[config.mk]
export PLATFORM = asap7
export DESIGN_NAME = drive_json_framer
export DESIGN_NICKNAME = d
export VERILOG_FILES = /design/src/rtl/drive_json_pkg.sv /design/src/rtl/bin2bcd_seq.sv /design/src/rtl/drive_json_framer.sv
export SDC_FILE = /design/constraint.sdc
export NUM_CORES = 1
export LEC_CHECK = 0
export ABC_CLOCK_PERIOD_IN_PS = 640
export BUFFER_PORTS_ARGS = -buffer_cell BUFx3_ASAP7_75t_R
export CORE_MARGIN = 1
export CORE_UTILIZATION = 50
export CORNER = TC
export CTS_CLUSTER_SIZE = 28
export DETAILED_ROUTE_END_ITERATION = 10
export GPL_ROUTABILITY_DRIVEN = 0
export PLACE_DENSITY = 0.69
export SLEW_MARGIN = 20
export SYNTH_ARGS = -nofsm -noshare
export SYNTH_HDL_FRONTEND = slang
export SYNTH_SLANG_ARGS = --single-unit
[constraint.sdc]
# times in ps, capacitances in fF
create_clock -name clk -period 640 [get_ports clk]
set_input_delay 64 -clock clk [delete_from_list [all_inputs] [get_ports clk]]
set_output_delay 64 -clock clk [all_outputs]
set_load 0.5 [all_outputs]
[src/rtl/drive_json_pkg.sv]
// Shared types, ASCII codes and sizing helpers for the JSON drive-frame serializer.
package drive_json_pkg;

    typedef enum logic [1:0] {
        IDLE,
        CONVERT,
        EMIT
    } state_t;

    localparam logic [7:0] LBRACE = 8'h7B;
    localparam logic [7:0] RBRACE = 8'h7D;
    localparam logic [7:0] QUOTE  = 8'h22;
    localparam logic [7:0] COLON  = 8'h3A;
    localparam logic [7:0] COMMA  = 8'h2C;
    localparam logic [7:0] MINUS  = 8'h2D;
    localparam logic [7:0] DOT    = 8'h2E;
    localparam logic [7:0] LF     = 8'h0A;
    localparam logic [7:0] ZERO   = 8'h30;

    function automatic int pow10(input int n);
        int r;
        r = 1;
        for (int i = 0; i < n; i++) begin
            r = r * 10;
        end
        return r;
    endfunction

    // Bytes in one frame: fixed text plus two "i." fields and their fraction digits.
    function automatic int frame_len(input int frac_digits, input int n_minus);
        return 22 + 2 * frac_digits + n_minus;
    endfunction

endpackage

[src/rtl/bin2bcd_seq.sv]
// Sequential double-dabble: converts IN_W bits to DIGITS BCD digits in IN_W clocks after start.
module bin2bcd_seq #(
    parameter int IN_W   = 8,
    parameter int DIGITS = 2
) (
    input  logic                  clk,
    input  logic                  rst,
    input  logic                  start,
    input  logic [IN_W-1:0]       bin,
    output logic                  done,
    output logic [4*DIGITS-1:0]   bcd
);

    localparam int CNT_W = $clog2(IN_W + 1);

    logic [IN_W-1:0]     sh_q, sh_d;
    logic [4*DIGITS-1:0] bcd_q, bcd_d, adj;
    logic [CNT_W-1:0]    cnt_q, cnt_d;

    always_comb begin
        sh_d  = sh_q;
        bcd_d = bcd_q;
        cnt_d = cnt_q;
        adj   = bcd_q;
        for (int d = 0; d < DIGITS; d++) begin
            if (adj[4*d +: 4] >= 4'd5) begin
                adj[4*d +: 4] = adj[4*d +: 4] + 4'd3;
            end
        end
        if (start) begin
            sh_d  = bin;
            bcd_d = '0;
            cnt_d = '0;
        end else if (cnt_q != CNT_W'(IN_W)) begin
            bcd_d = (4*DIGITS)'({adj, sh_q[IN_W-1]});
            sh_d  = sh_q << 1;
            cnt_d = cnt_q + CNT_W'(1);
        end
    end

    always_ff @(posedge clk or posedge rst) begin
        if (rst) begin
            cnt_q <= CNT_W'(IN_W);
        end else begin
            cnt_q <= cnt_d;
        end
    end

    always_ff @(posedge clk) begin
        sh_q  <= sh_d;
        bcd_q <= bcd_d;
    end

    assign done = (cnt_q == CNT_W'(IN_W));
    assign bcd  = bcd_q;

endmodule

[src/rtl/drive_json_framer.sv]
// Serializes two signed wheel speeds into {"T":t,"L":x.y,"R":x.y}\n over a valid/ready byte stream.
// Optional periodic resend is compiled in with `define DRIVE_HEARTBEAT_EN.
module drive_json_framer
    import drive_json_pkg::*;
#(
    parameter int SPD_W            = 8,
    parameter int FRAC_DIGITS      = 1,
    parameter int CMD_TYPE         = 1,
    parameter int HEARTBEAT_CYCLES = 1_562_500
) (
    input  logic             clk,
    input  logic             rst,
    input  logic [SPD_W-1:0] left_spd,
    input  logic [SPD_W-1:0] right_spd,
    input  logic             send_req,
    output logic [7:0]       tx_data,
    output logic             tx_valid,
    input  logic             tx_ready,
    output logic             busy,
    output logic             frame_done,
    output logic             clamped
);

    localparam int FD    = FRAC_DIGITS;
    localparam int BCD_W = 4 * (FD + 1);
    localparam logic [SPD_W-1:0] LIMIT    = SPD_W'(pow10(FD));
    localparam logic [7:0]       CMD_CHAR = ZERO + 8'(CMD_TYPE);
    localparam logic [5:0]       BASE_LAST = 6'(frame_len(FD, 0) - 1);

    if (FD < 1 || FD > 3 || CMD_TYPE < 0 || CMD_TYPE > 9 || HEARTBEAT_CYCLES < 1 ||
        pow10(FD) >= (1 << (SPD_W - 1))) begin : g_param_check
        $error("drive_json_framer: illegal parameter combination");
    end

    state_t           state_q, state_d;
    logic [SPD_W-1:0] snap_l_q, snap_l_d, snap_r_q, snap_r_d;
    logic             neg_l_q, neg_l_d, neg_r_q, neg_r_d;
    logic             pending_q, pending_d;
    logic [5:0]       idx_q, idx_d;
    logic [7:0]       tx_data_q, tx_data_d;
    logic             tx_valid_q, tx_valid_d;
    logic             busy_q, busy_d;
    logic             frame_done_q, frame_done_d;
    logic             clamped_q, clamped_d;

    logic [SPD_W-1:0] raw_l, raw_r, mag_l, mag_r;
    logic             over_l, over_r, trigger, hb_hit;
    logic             conv_done_l, conv_done_r;
    logic [BCD_W-1:0] bcd_l, bcd_r;
    logic [5:0]       last_idx;

    // Absolute value fits SPD_W unsigned bits, so the most negative input is still exact.
    assign raw_l  = left_spd[SPD_W-1]  ? (~left_spd + SPD_W'(1))  : left_spd;
    assign raw_r  = right_spd[SPD_W-1] ? (~right_spd + SPD_W'(1)) : right_spd;
    assign over_l = (raw_l > LIMIT);
    assign over_r = (raw_r > LIMIT);
    assign mag_l  = over_l ? LIMIT : raw_l;
    assign mag_r  = over_r ? LIMIT : raw_r;

    assign trigger = (state_q == IDLE) &&
                     ((left_spd != snap_l_q) || (right_spd != snap_r_q) ||
                      send_req || pending_q || hb_hit);

`ifdef DRIVE_HEARTBEAT_EN
    localparam int HB_W = $clog2(HEARTBEAT_CYCLES) + 1;
    localparam logic [HB_W-1:0] HB_LAST = HB_W'(HEARTBEAT_CYCLES - 1);

    logic [HB_W-1:0] hb_q, hb_d;

    assign hb_hit = (hb_q == HB_LAST);

    always_comb begin
        hb_d = hb_q;
        if (state_q == IDLE) begin
            if (trigger) begin
                hb_d = '0;
            end else if (!hb_hit) begin
                hb_d = hb_q + HB_W'(1);
            end
        end
    end

    always_ff @(posedge clk or posedge rst) begin
        if (rst) begin
            hb_q <= '0;
        end else begin
            hb_q <= hb_d;
        end
    end
`else
    assign hb_hit = 1'b0;
`endif

    bin2bcd_seq #(.IN_W(SPD_W), .DIGITS(FD + 1)) u_bcd_l (
        .clk   (clk),
        .rst   (rst),
        .start (trigger),
        .bin   (mag_l),
        .done  (conv_done_l),
        .bcd   (bcd_l)
    );

    bin2bcd_seq #(.IN_W(SPD_W), .DIGITS(FD + 1)) u_bcd_r (
        .clk   (clk),
        .rst   (rst),
        .start (trigger),
        .bin   (mag_r),
        .done  (conv_done_r),
        .bcd   (bcd_r)
    );

    function automatic logic [7:0] hdr_byte(input logic [5:0] o, input logic [7:0] first,
                                            input logic [7:0] letter);
        logic [7:0] b;
        case (o)
            6'd0:       b = first;
            6'd1, 6'd3: b = QUOTE;
            6'd2:       b = letter;
            default:    b = COLON;
        endcase
        return b;
    endfunction

    // Offset o inside one speed field: optional '-', integer digit, '.', fraction digits.
    function automatic logic [7:0] val_byte(input logic [5:0] o, input logic neg,
                                            input logic [BCD_W-1:0] bcd);
        logic [5:0] p, d;
        logic [3:0] dig;
        logic [7:0] b;
        p   = o - {5'd0, neg};
        d   = (p == 6'd0) ? 6'(FD) : (6'(FD + 1) - p);
        dig = 4'(bcd >> {d, 2'b00});
        if (neg && o == 6'd0) begin
            b = MINUS;
        end else if (p == 6'd1) begin
            b = DOT;
        end else begin
            b = ZERO + {4'd0, dig};
        end
        return b;
    endfunction

    function automatic logic [7:0] frame_byte(input logic [5:0] i, input logic nl, input logic nr,
                                              input logic [BCD_W-1:0] bl,
                                              input logic [BCD_W-1:0] br);
        logic [5:0] r_hdr, r_val, tail;
        logic [7:0] b;
        r_hdr = 6'd11 + 6'(2 + FD) + {5'd0, nl};
        r_val = r_hdr + 6'd5;
        tail  = r_val + 6'(2 + FD) + {5'd0, nr};
        if (i < 6'd5)         b = hdr_byte(i, LBRACE, 8'h54);
        else if (i == 6'd5)   b = CMD_CHAR;
        else if (i < 6'd11)   b = hdr_byte(i - 6'd6, COMMA, 8'h4C);
        else if (i < r_hdr)   b = val_byte(i - 6'd11, nl, bl);
        else if (i < r_val)   b = hdr_byte(i - r_hdr, COMMA, 8'h52);
        else if (i < tail)    b = val_byte(i - r_val, nr, br);
        else if (i == tail)   b = RBRACE;
        else                  b = LF;
        return b;
    endfunction

    assign last_idx = BASE_LAST + {5'd0, neg_l_q} + {5'd0, neg_r_q};

    always_comb begin
        state_d      = state_q;
        snap_l_d     = snap_l_q;
        snap_r_d     = snap_r_q;
        neg_l_d      = neg_l_q;
        neg_r_d      = neg_r_q;
        pending_d    = pending_q;
        idx_d        = idx_q;
        tx_data_d    = tx_data_q;
        tx_valid_d   = tx_valid_q;
        frame_done_d = 1'b0;
        clamped_d    = 1'b0;

        if (send_req && state_q != IDLE) begin
            pending_d = 1'b1;
        end

        case (state_q)
            IDLE: begin
                if (trigger) begin
                    snap_l_d  = left_spd;
                    snap_r_d  = right_spd;
                    neg_l_d   = left_spd[SPD_W-1] && (mag_l != '0);
                    neg_r_d   = right_spd[SPD_W-1] && (mag_r != '0);
                    clamped_d = over_l || over_r;
                    pending_d = 1'b0;
                    state_d   = CONVERT;
                end
            end
            CONVERT: begin
                if (conv_done_l && conv_done_r) begin
                    state_d    = EMIT;
                    idx_d      = '0;
                    tx_valid_d = 1'b1;
                    tx_data_d  = LBRACE;
                end
            end
            EMIT: begin
                if (tx_valid_q && tx_ready) begin
                    if (idx_q == last_idx) begin
                        tx_valid_d   = 1'b0;
                        frame_done_d = 1'b1;
                        state_d      = IDLE;
                    end else begin
                        idx_d     = idx_q + 6'd1;
                        tx_data_d = frame_byte(idx_q + 6'd1, neg_l_q, neg_r_q, bcd_l, bcd_r);
                    end
                end
            end
            default: state_d = IDLE;
        endcase

        busy_d = (state_d != IDLE);
    end

    always_ff @(posedge clk or posedge rst) begin
        if (rst) begin
            state_q      <= IDLE;
            snap_l_q     <= '0;
            snap_r_q     <= '0;
            neg_l_q      <= 1'b0;
            neg_r_q      <= 1'b0;
            pending_q    <= 1'b0;
            idx_q        <= '0;
            tx_data_q    <= '0;
            tx_valid_q   <= 1'b0;
            busy_q       <= 1'b0;
            frame_done_q <= 1'b0;
            clamped_q    <= 1'b0;
        end else begin
            state_q      <= state_d;
            snap_l_q     <= snap_l_d;
            snap_r_q     <= snap_r_d;
            neg_l_q      <= neg_l_d;
            neg_r_q      <= neg_r_d;
            pending_q    <= pending_d;
            idx_q        <= idx_d;
            tx_data_q    <= tx_data_d;
            tx_valid_q   <= tx_valid_d;
            busy_q       <= busy_d;
            frame_done_q <= frame_done_d;
            clamped_q    <= clamped_d;
        end
    end

    assign tx_data    = tx_data_q;
    assign tx_valid   = tx_valid_q;
    assign busy       = busy_q;
    assign frame_done = frame_done_q;
    assign clamped    = clamped_q;

endmodule

==> impl_metrics.ini, run 1 <==
[worst_setup_path]
crit_path_max_fanout = 23
cp_data_arrival_time_ps = 510
slowest_delay_ps = 137
timing.critical_path.slowest_stage_cell = DFFASRHQNx1
worstSetupPathType = flip-flop to flip-flop
crit_path_end_kind = flip-flop
timing.critical_path.cells = NOR2x1, AND2x2, OA21x2, OA21x2, OR4x1, AO21x1, OR4x1, OA211x2
worstPathRequired_ps = 699
worstSetupStartpointType = flip-flop

[route]
drt_iter0_markers = 136
avgRoutedWirePerCell_um = 1.942
remaining_drc_errors = 0
detail_route.first_pass.iterations = 4
vias_per_cell = 7.291
dr_total_vias = 5388
detail_route.wirelength_um = 1435
drt.antenna.violating_nets = 0

[place]
port_buffers = 30
hpwl_um = 1035
worst_slack_placed_ps = 199.5

[cts]
cts_inserted_buffers = 9
holdBufCountCts = 0
post_cts_repair_resize_count = 0
clk_transition_reported_paths_ps = 25
clk-insertion-delay-late_ps = 65
htree_num_levels = 3
clockBufferDepth = 2
clock_tree_from_tritoncts = built
tritoncts_sink_count = 76
clock_tree_root_buffer_cell = BUFx4
postCtsSetupBuffers = 0

[finish]
final.fill_count = 785
finalNetCount = 664
syn_to_final_growth_pct = 7.811
antenna-diode-count = 0
drive_above_1_share_pct = 32.20

[pwr]
leakagePower_nw = 61.90
share_seq_of_total_power_pct = 32.5
part_of_the_total_power_dissipated_in_the_clock_network_pct = 9.7
p_switching_mw = 0.4102
power.combinational.fraction_pct = 57.8
power.switching_fraction_pct = 39.84
cellPowerDensity_mw_per_mm2 = 12510
power_report.internal_total_mw = 0.6194
vdd_ir_drop_max_mv = 2.414

[sta]
number_of_failing_setup_endpoints_in_the_final_timing_report = 0
fin_tns_setup_ps = 0
maxSlewViolCount = 0
period_share_pct = 70.33
final.setup_skew_ps = 4.090
fin_crit_ps = 450.1
max_slew_margin_pct = 41.34
worst-slew-pin-transition_ps = 187.7
hold_ws_ps = 19.13
final_critical_path_setup_slack_ps = 189.9
clock.fmax_mhz = 2222
final_hold_viol_count = 0
unrepaired_setup_endpoints_after_global_routing = false

[yosys]
netlist_instances = 597
synthesis_stage_register_bit_count = 76
synth_top_area_share_pct = 21.85
yosys.cell_types.count = 44
syn_area_per_cell_um2 = 0.1279
synth-seq-area-share_pct = 34.07
synth_top_cell_by_area = DFFASRHQNx1
syn_area_um2 = 76.34
ys_top_cells_by_area = DFFASRHQNx1 (22%), DFFHQNx1 (12%), NAND2x1 (7.1%)
synth-warning-count = 1
synthFlopType = DFFASRHQNx1
synthArstFlopShare_pct = 57.89

[die]
fp.dieW_um = 14.36
fp-row-count = 45
fp.dieH_um = 14.36
initial_utilization_pct = 51.03
die_area_um2 = 206.1
fp.coreArea_um2 = 149.6
io-pin-count = 32

[worst_hold_path]
min-delay-path-class = primary input to flip-flop

[run]
max_cap_violations = 0

[global_route]
number_of_global_route_vias_before_repair = 4947
first_pass_grt_wire_length_um = 2335
grt.overflow.total = 0
grt_start_max_net_pins = 63
track_usage_pct = 8.628

[run_status]
run_status = complete, no violations
## state kept, by name, indices dropped and copies added (netlist names)
signal / count
u_bcd_r.cnt_q: 4
frame_done: 1
tx_data: 7
state_q: 2
snap_l_q: 8
u_bcd_r.sh_q: 8
pending_q: 1
tx_valid: 1
u_bcd_l.bcd: 8
u_bcd_r.bcd: 8
idx_q: 6
u_bcd_l.cnt_q: 4
clamped: 1
u_bcd_l.sh_q: 8
busy: 1
snap_r_q: 8
## worst max-delay path, delay by kind of cell, from the launching register on
kind	cells	cell delay (ps)
AND/OR/NAND/NOR	4	181
flip-flops	1	137
AO/OA/AOI/OAI	4	123
## placed cells by master (no fill, tap or decap), drive strengths merged, types with 20 or more instances in the layout
master,synthesis,final
AO21,50,50
DFFASRHQN,44,44
TIEHI,1,44
BUF,39,46
INV,61,63
AND3,27,27
OR3,21,21
NAND2,62,62
AND2,37,37
NOR2,20,20
DFFHQN,32,32
OA21,38,38
OA211,30,30
## power groups by stage
stage	sequential, mW	clock [mW]	combinational (mW)
2_1_floorplan	0.300	0	0.579
3_3_place_gp	0.339	0	0.585
3_5_place_dp	0.340	0	0.592
4_1_cts	0.335	0.102	0.594
5_1_grt	0.341	0.106	0.623
6_report	0.335	0.100	0.595
## layer usage
layer  track usage, %  part of all wire [%]  routed length, um  vias to the layer above
M7                  0                     0                  0                        -
M2              19.97                    40                567                     2983
M6                  0                     0                  0                        0
M1                  -                     -                  -                     2107
M5              2.340                   1.8                 26                        0
M3              17.25                    51                729                      274
M4              2.398                   7.7                111                       24
## area by class of cell
| type | instances | area, um2 | area share (%) |
|---|---|---|---|
| Multi-Input combinational cell | 419 | 44.35 | 53.89 |
| Sequential cell | 76 | 26.01 | 31.60 |
| Timing Repair Buffer | 32 | 2.799 | 3.401 |
| Inverter | 61 | 2.683 | 3.260 |
| Tap cell | 90 | 2.624 | 3.189 |
| Tie cell | 45 | 1.968 | 2.391 |
| Clock buffer | 14 | 1.691 | 2.055 |
| Clock inverter | 2 | 0.1750 | 0.2126 |
## final timing paths
path | from | to | slack [ps] | cells after the start
min in group asynchronous | rst | pending_q$_DFF_PP0_ | 37 | 3
worst max-delay path | idx_q[0]$_DFFE_PP0P_ | tx_data[1]$_DFFE_PP0P_ | 190 | 8
max in group asynchronous | rst | u_bcd_l.cnt_q[3]$_DFFE_PP1P_ | 531 | 3
worst min-delay path | send_req | pending_q$_DFF_PP0_ | 19 | 2
worst max register to register | idx_q[0]$_DFFE_PP0P_ | tx_data[1]$_DFFE_PP0P_ | 190 | 8
worst min register to register | tx_data[6]$_DFFE_PP0P_ | tx_data[6]$_DFFE_PP0P_ | 58 | 1
## Yosys cell counts (2+ instances only)
| cell | number |
|---|---|
| NAND2x1 | 62 |
| INVx1 | 61 |
| AO21x1 | 50 |
| DFFASRHQNx1 | 44 |
| OA21x2 | 38 |
| AND2x2 | 37 |
| BUFx2 | 32 |
| DFFHQNx1 | 32 |
| OA211x2 | 30 |
| AND3x1 | 27 |
| OR3x1 | 21 |
| NOR2x1 | 20 |
| AOI21x1 | 17 |
| XOR2x2 | 16 |
| OR4x1 | 15 |
| XNOR2x2 | 15 |
| AND4x1 | 13 |
| OR2x2 | 11 |
| AO221x1 | 7 |
| AOI211x1 | 6 |
| OAI21x1 | 6 |
| AO32x1 | 4 |
| BUFx6f | 3 |
| OA31x2 | 3 |
| OAI22x1 | 3 |
| AND5x1 | 2 |
| AO31x2 | 2 |
| AOI22x1 | 2 |
| BUFx3 | 2 |
| NOR3x1 | 2 |
## stage by stage
step | instances | instance area (um2) | power (mW) | util [%]
floorplan | 640 | 78.22 | 0.8784 | -
global placement | 723 | 80.44 | 0.9240 | 53.77
detailed placement | 723 | 80.44 | 0.9323 | 53.77
CTS | 739 | 82.30 | 1.031 | 55.02
global route | 739 | 82.30 | 1.070 | 55.02
finish | 739 | 82.30 | 1.030 | 55.02
## logic make-up after synthesis
kind of cell	synth area share (%)
adder cells (fa/ha/maj)	0.1719
AO/OA/AOI/OAI	25.76
buffers and inverters	7.735
other	0.1146
AND/OR/NAND/NOR	25.40
XOR/XNOR	6.742
flip-flops	34.07
No activity file was read; power rests on OpenSTA's default activity.
==> inputs of run 2 (changes only) <==
ABC_CLOCK_PERIOD_IN_PS = 383   (was 640)
PLACE_DENSITY = 0.72   (was 0.69)
clock period = 383 ps   (was 640 ps; I/O delays follow)
==> impl_metrics.ini, run 2 (same netlist as run 1, synthesis figures left out) <==
[die]
fp.dieH_um = 14.36
fp-row-count = 45
fp.dieW_um = 14.36
io-pin-count = 32
fp.coreArea_um2 = 149.6
die_area_um2 = 206.1
initial_utilization_pct = 51.03

[pwr]
power.combinational.fraction_pct = 59.7
leakagePower_nw = 67.50
total_power_mw = 1.810
power_report.internal_total_mw = 1.105
part_of_the_total_power_dissipated_in_the_clock_network_pct = 11.2
cellPowerDensity_mw_per_mm2 = 20960
power.switching_fraction_pct = 38.94
p_switching_mw = 0.7048
vdd_ir_drop_max_mv = 5.154
share_seq_of_total_power_pct = 29.1

[run_status]
run_status = complete, no violations

[worst_setup_path]
worstPathRequired_ps = 432
worstSetupPathType = flip-flop to flip-flop
crit_path_end_kind = flip-flop
timing.critical_path.slowest_stage_cell = DFFASRHQNx1
path_common_cell = OA31x2
worstSetupStartpointType = flip-flop
cp_data_arrival_time_ps = 425
timing.critical_path.cells = BUFx6f, AO21x1, AO221x2, XNOR2x2, OA31x2, AND3x1, OA31x2, OA211x2
crit_path_max_fanout = 11
slowest_delay_ps = 89

[finish]
syn_to_final_growth_pct = 13.14
final.fill_count = 749
stdcell_area_um2 = 86.37
layout.cells.most_common_list = NAND2x1 (62), INVx1 (59), BUFx3 (54)
finalNetCount = 704
most_common_library_cell_in_the_layout_ignoring_fill_and_taps = NAND2x1
final-seq-area_um2 = 26.01
antenna-diode-count = 0
drive_above_1_share_pct = 36.28
multiInputGateArea_um2 = 44.35
post-route-util_pct = 57.74
layoutNonFillerInstCount = 779

[route]
drt.antenna.violating_nets = 0
dr_total_vias = 5604
detail_route.first_pass.iterations = 4
remaining_drc_errors = 0
vias_per_cell = 7.194
detail_route.wirelength_um = 1490
drt_iter0_markers = 119
avgRoutedWirePerCell_um = 1.913

[sta]
period_share_pct = 98.11
maxSlewViolCount = 0
fin_tns_setup_ps = 0
clock.fmax_mhz = 2661
final.setup_skew_ps = 4.863
worst-slew-pin-transition_ps = 129.8
number_of_failing_setup_endpoints_in_the_final_timing_report = 0
max_slew_margin_pct = 59.43
fin_crit_ps = 375.8
final_hold_viol_count = 0
unrepaired_setup_endpoints_after_global_routing = false

[place]
dpl-instance-area_um2 = 82.57
placed_cells = 746
port_buffers = 30
hpwl_um = 1140

[cts]
tritoncts_sink_count = 76
clockBufferDepth = 2
clk_transition_reported_paths_ps = 27
clk-insertion-delay-late_ps = 66
htree_num_levels = 3
cts_inserted_buffers = 9
clock_tree_root_buffer_cell = BUFx4
clock_tree_from_tritoncts = built

[run]
max_cap_violations = 0

[worst_hold_path]
min-delay-path-class = primary input to flip-flop

[global_route]
number_of_global_route_vias_before_repair = 5291
first_pass_grt_wire_length_um = 2480
grt_start_max_net_pins = 41
track_usage_pct = 9.130
grt.overflow.total = 0
==> run 2: cell count changes in the layout (fill, tap and decap cells not counted), moves of 2 or more <==
cell,delta
BUFx2,+16
BUFx24,+2
BUFx3,+22
BUFx6f,+2
==> run 2: metrics by stage <==
| step | setup slack [ps] | hold slack, ps |
|---|---|---|
| 3_5_place_dp | 14.03 | 58.59 |
| 3_3_place_gp | 17.41 | 58.25 |
| 4_1_cts | 8.991 | 1.096 |
| 2_1_floorplan | 23.75 | 48.81 |
| 5_1_grt | 1.014 | 3.831 |
| 6_report | 7.222 | 8.510 |
==> run 2: layer usage <==
layer  part of all wire, %  wire length (um)  global-route usage [%]
M7                       0                 0                       0
M6                       0                 0                       0
M5                     2.5                37                   2.519
M4                     9.8               146                   2.646
M3                      52               773                   19.37
M2                      36               533                   19.69
==> run 2: layout make-up <==
cell class / instances / area share [%]
clock inverters: 3 / 0.5402
clock buffers: 13 / 2.397
tie cells: 45 / 2.279
flip-flops and latches: 76 / 30.11
multi-input cells: 419 / 51.35
inverters: 61 / 3.123
repair buffers: 72 / 7.157
well taps: 90 / 3.038
==> run 2: what timing repair did <==
| action | 4_1_cts | 5_1_grt |
|---|---|---|
| endpoints found under the setup margin | 0 | 1 |
| setup buffers | 0 | 1 |
| hold endpoints to repair | 38 | 1 |
| gates resized for setup | 0 | 1 |
| hold buffers | 15 | 1 |
==> run 2: power groups by stage <==
stage          logic, mW  clock network (mW)  registers, mW
6_report            1.08               0.202          0.528
5_1_grt             1.13               0.212          0.537
4_1_cts             1.08               0.204          0.529
3_5_place_dp        1.07                   0          0.538
3_3_place_gp        1.06                   0          0.535
2_1_floorplan      0.967                   0          0.501
==> run 2: worst paths after layout <==
kind                       slack [ps]              startpoint                            to  cells past startpoint
setup / recovery                    7    idx_q[0]$_DFFE_PP0P_        tx_data[1]$_DFFE_PP0P_                      8
hold / removal                      9                send_req           pending_q$_DFF_PP0_                      3
setup reg to reg                    7    idx_q[0]$_DFFE_PP0P_        tx_data[1]$_DFFE_PP0P_                      8
hold reg to reg                    58  tx_data[6]$_DFFE_PP0P_        tx_data[6]$_DFFE_PP0P_                      1
max in group asynchronous         280                     rst  u_bcd_l.cnt_q[2]$_DFFE_PP0P_                      4
min in group asynchronous          11                     rst          tx_valid$_DFFE_PP0P_                      3
==> run 2: worst max-delay path: cells and delay by family, from the launching register on <==
kind,cells,cell delay (ps)
compound gates,5,166
xor+xnor,1,37
buf+inv,1,36
flops,1,89
simple gates,1,28
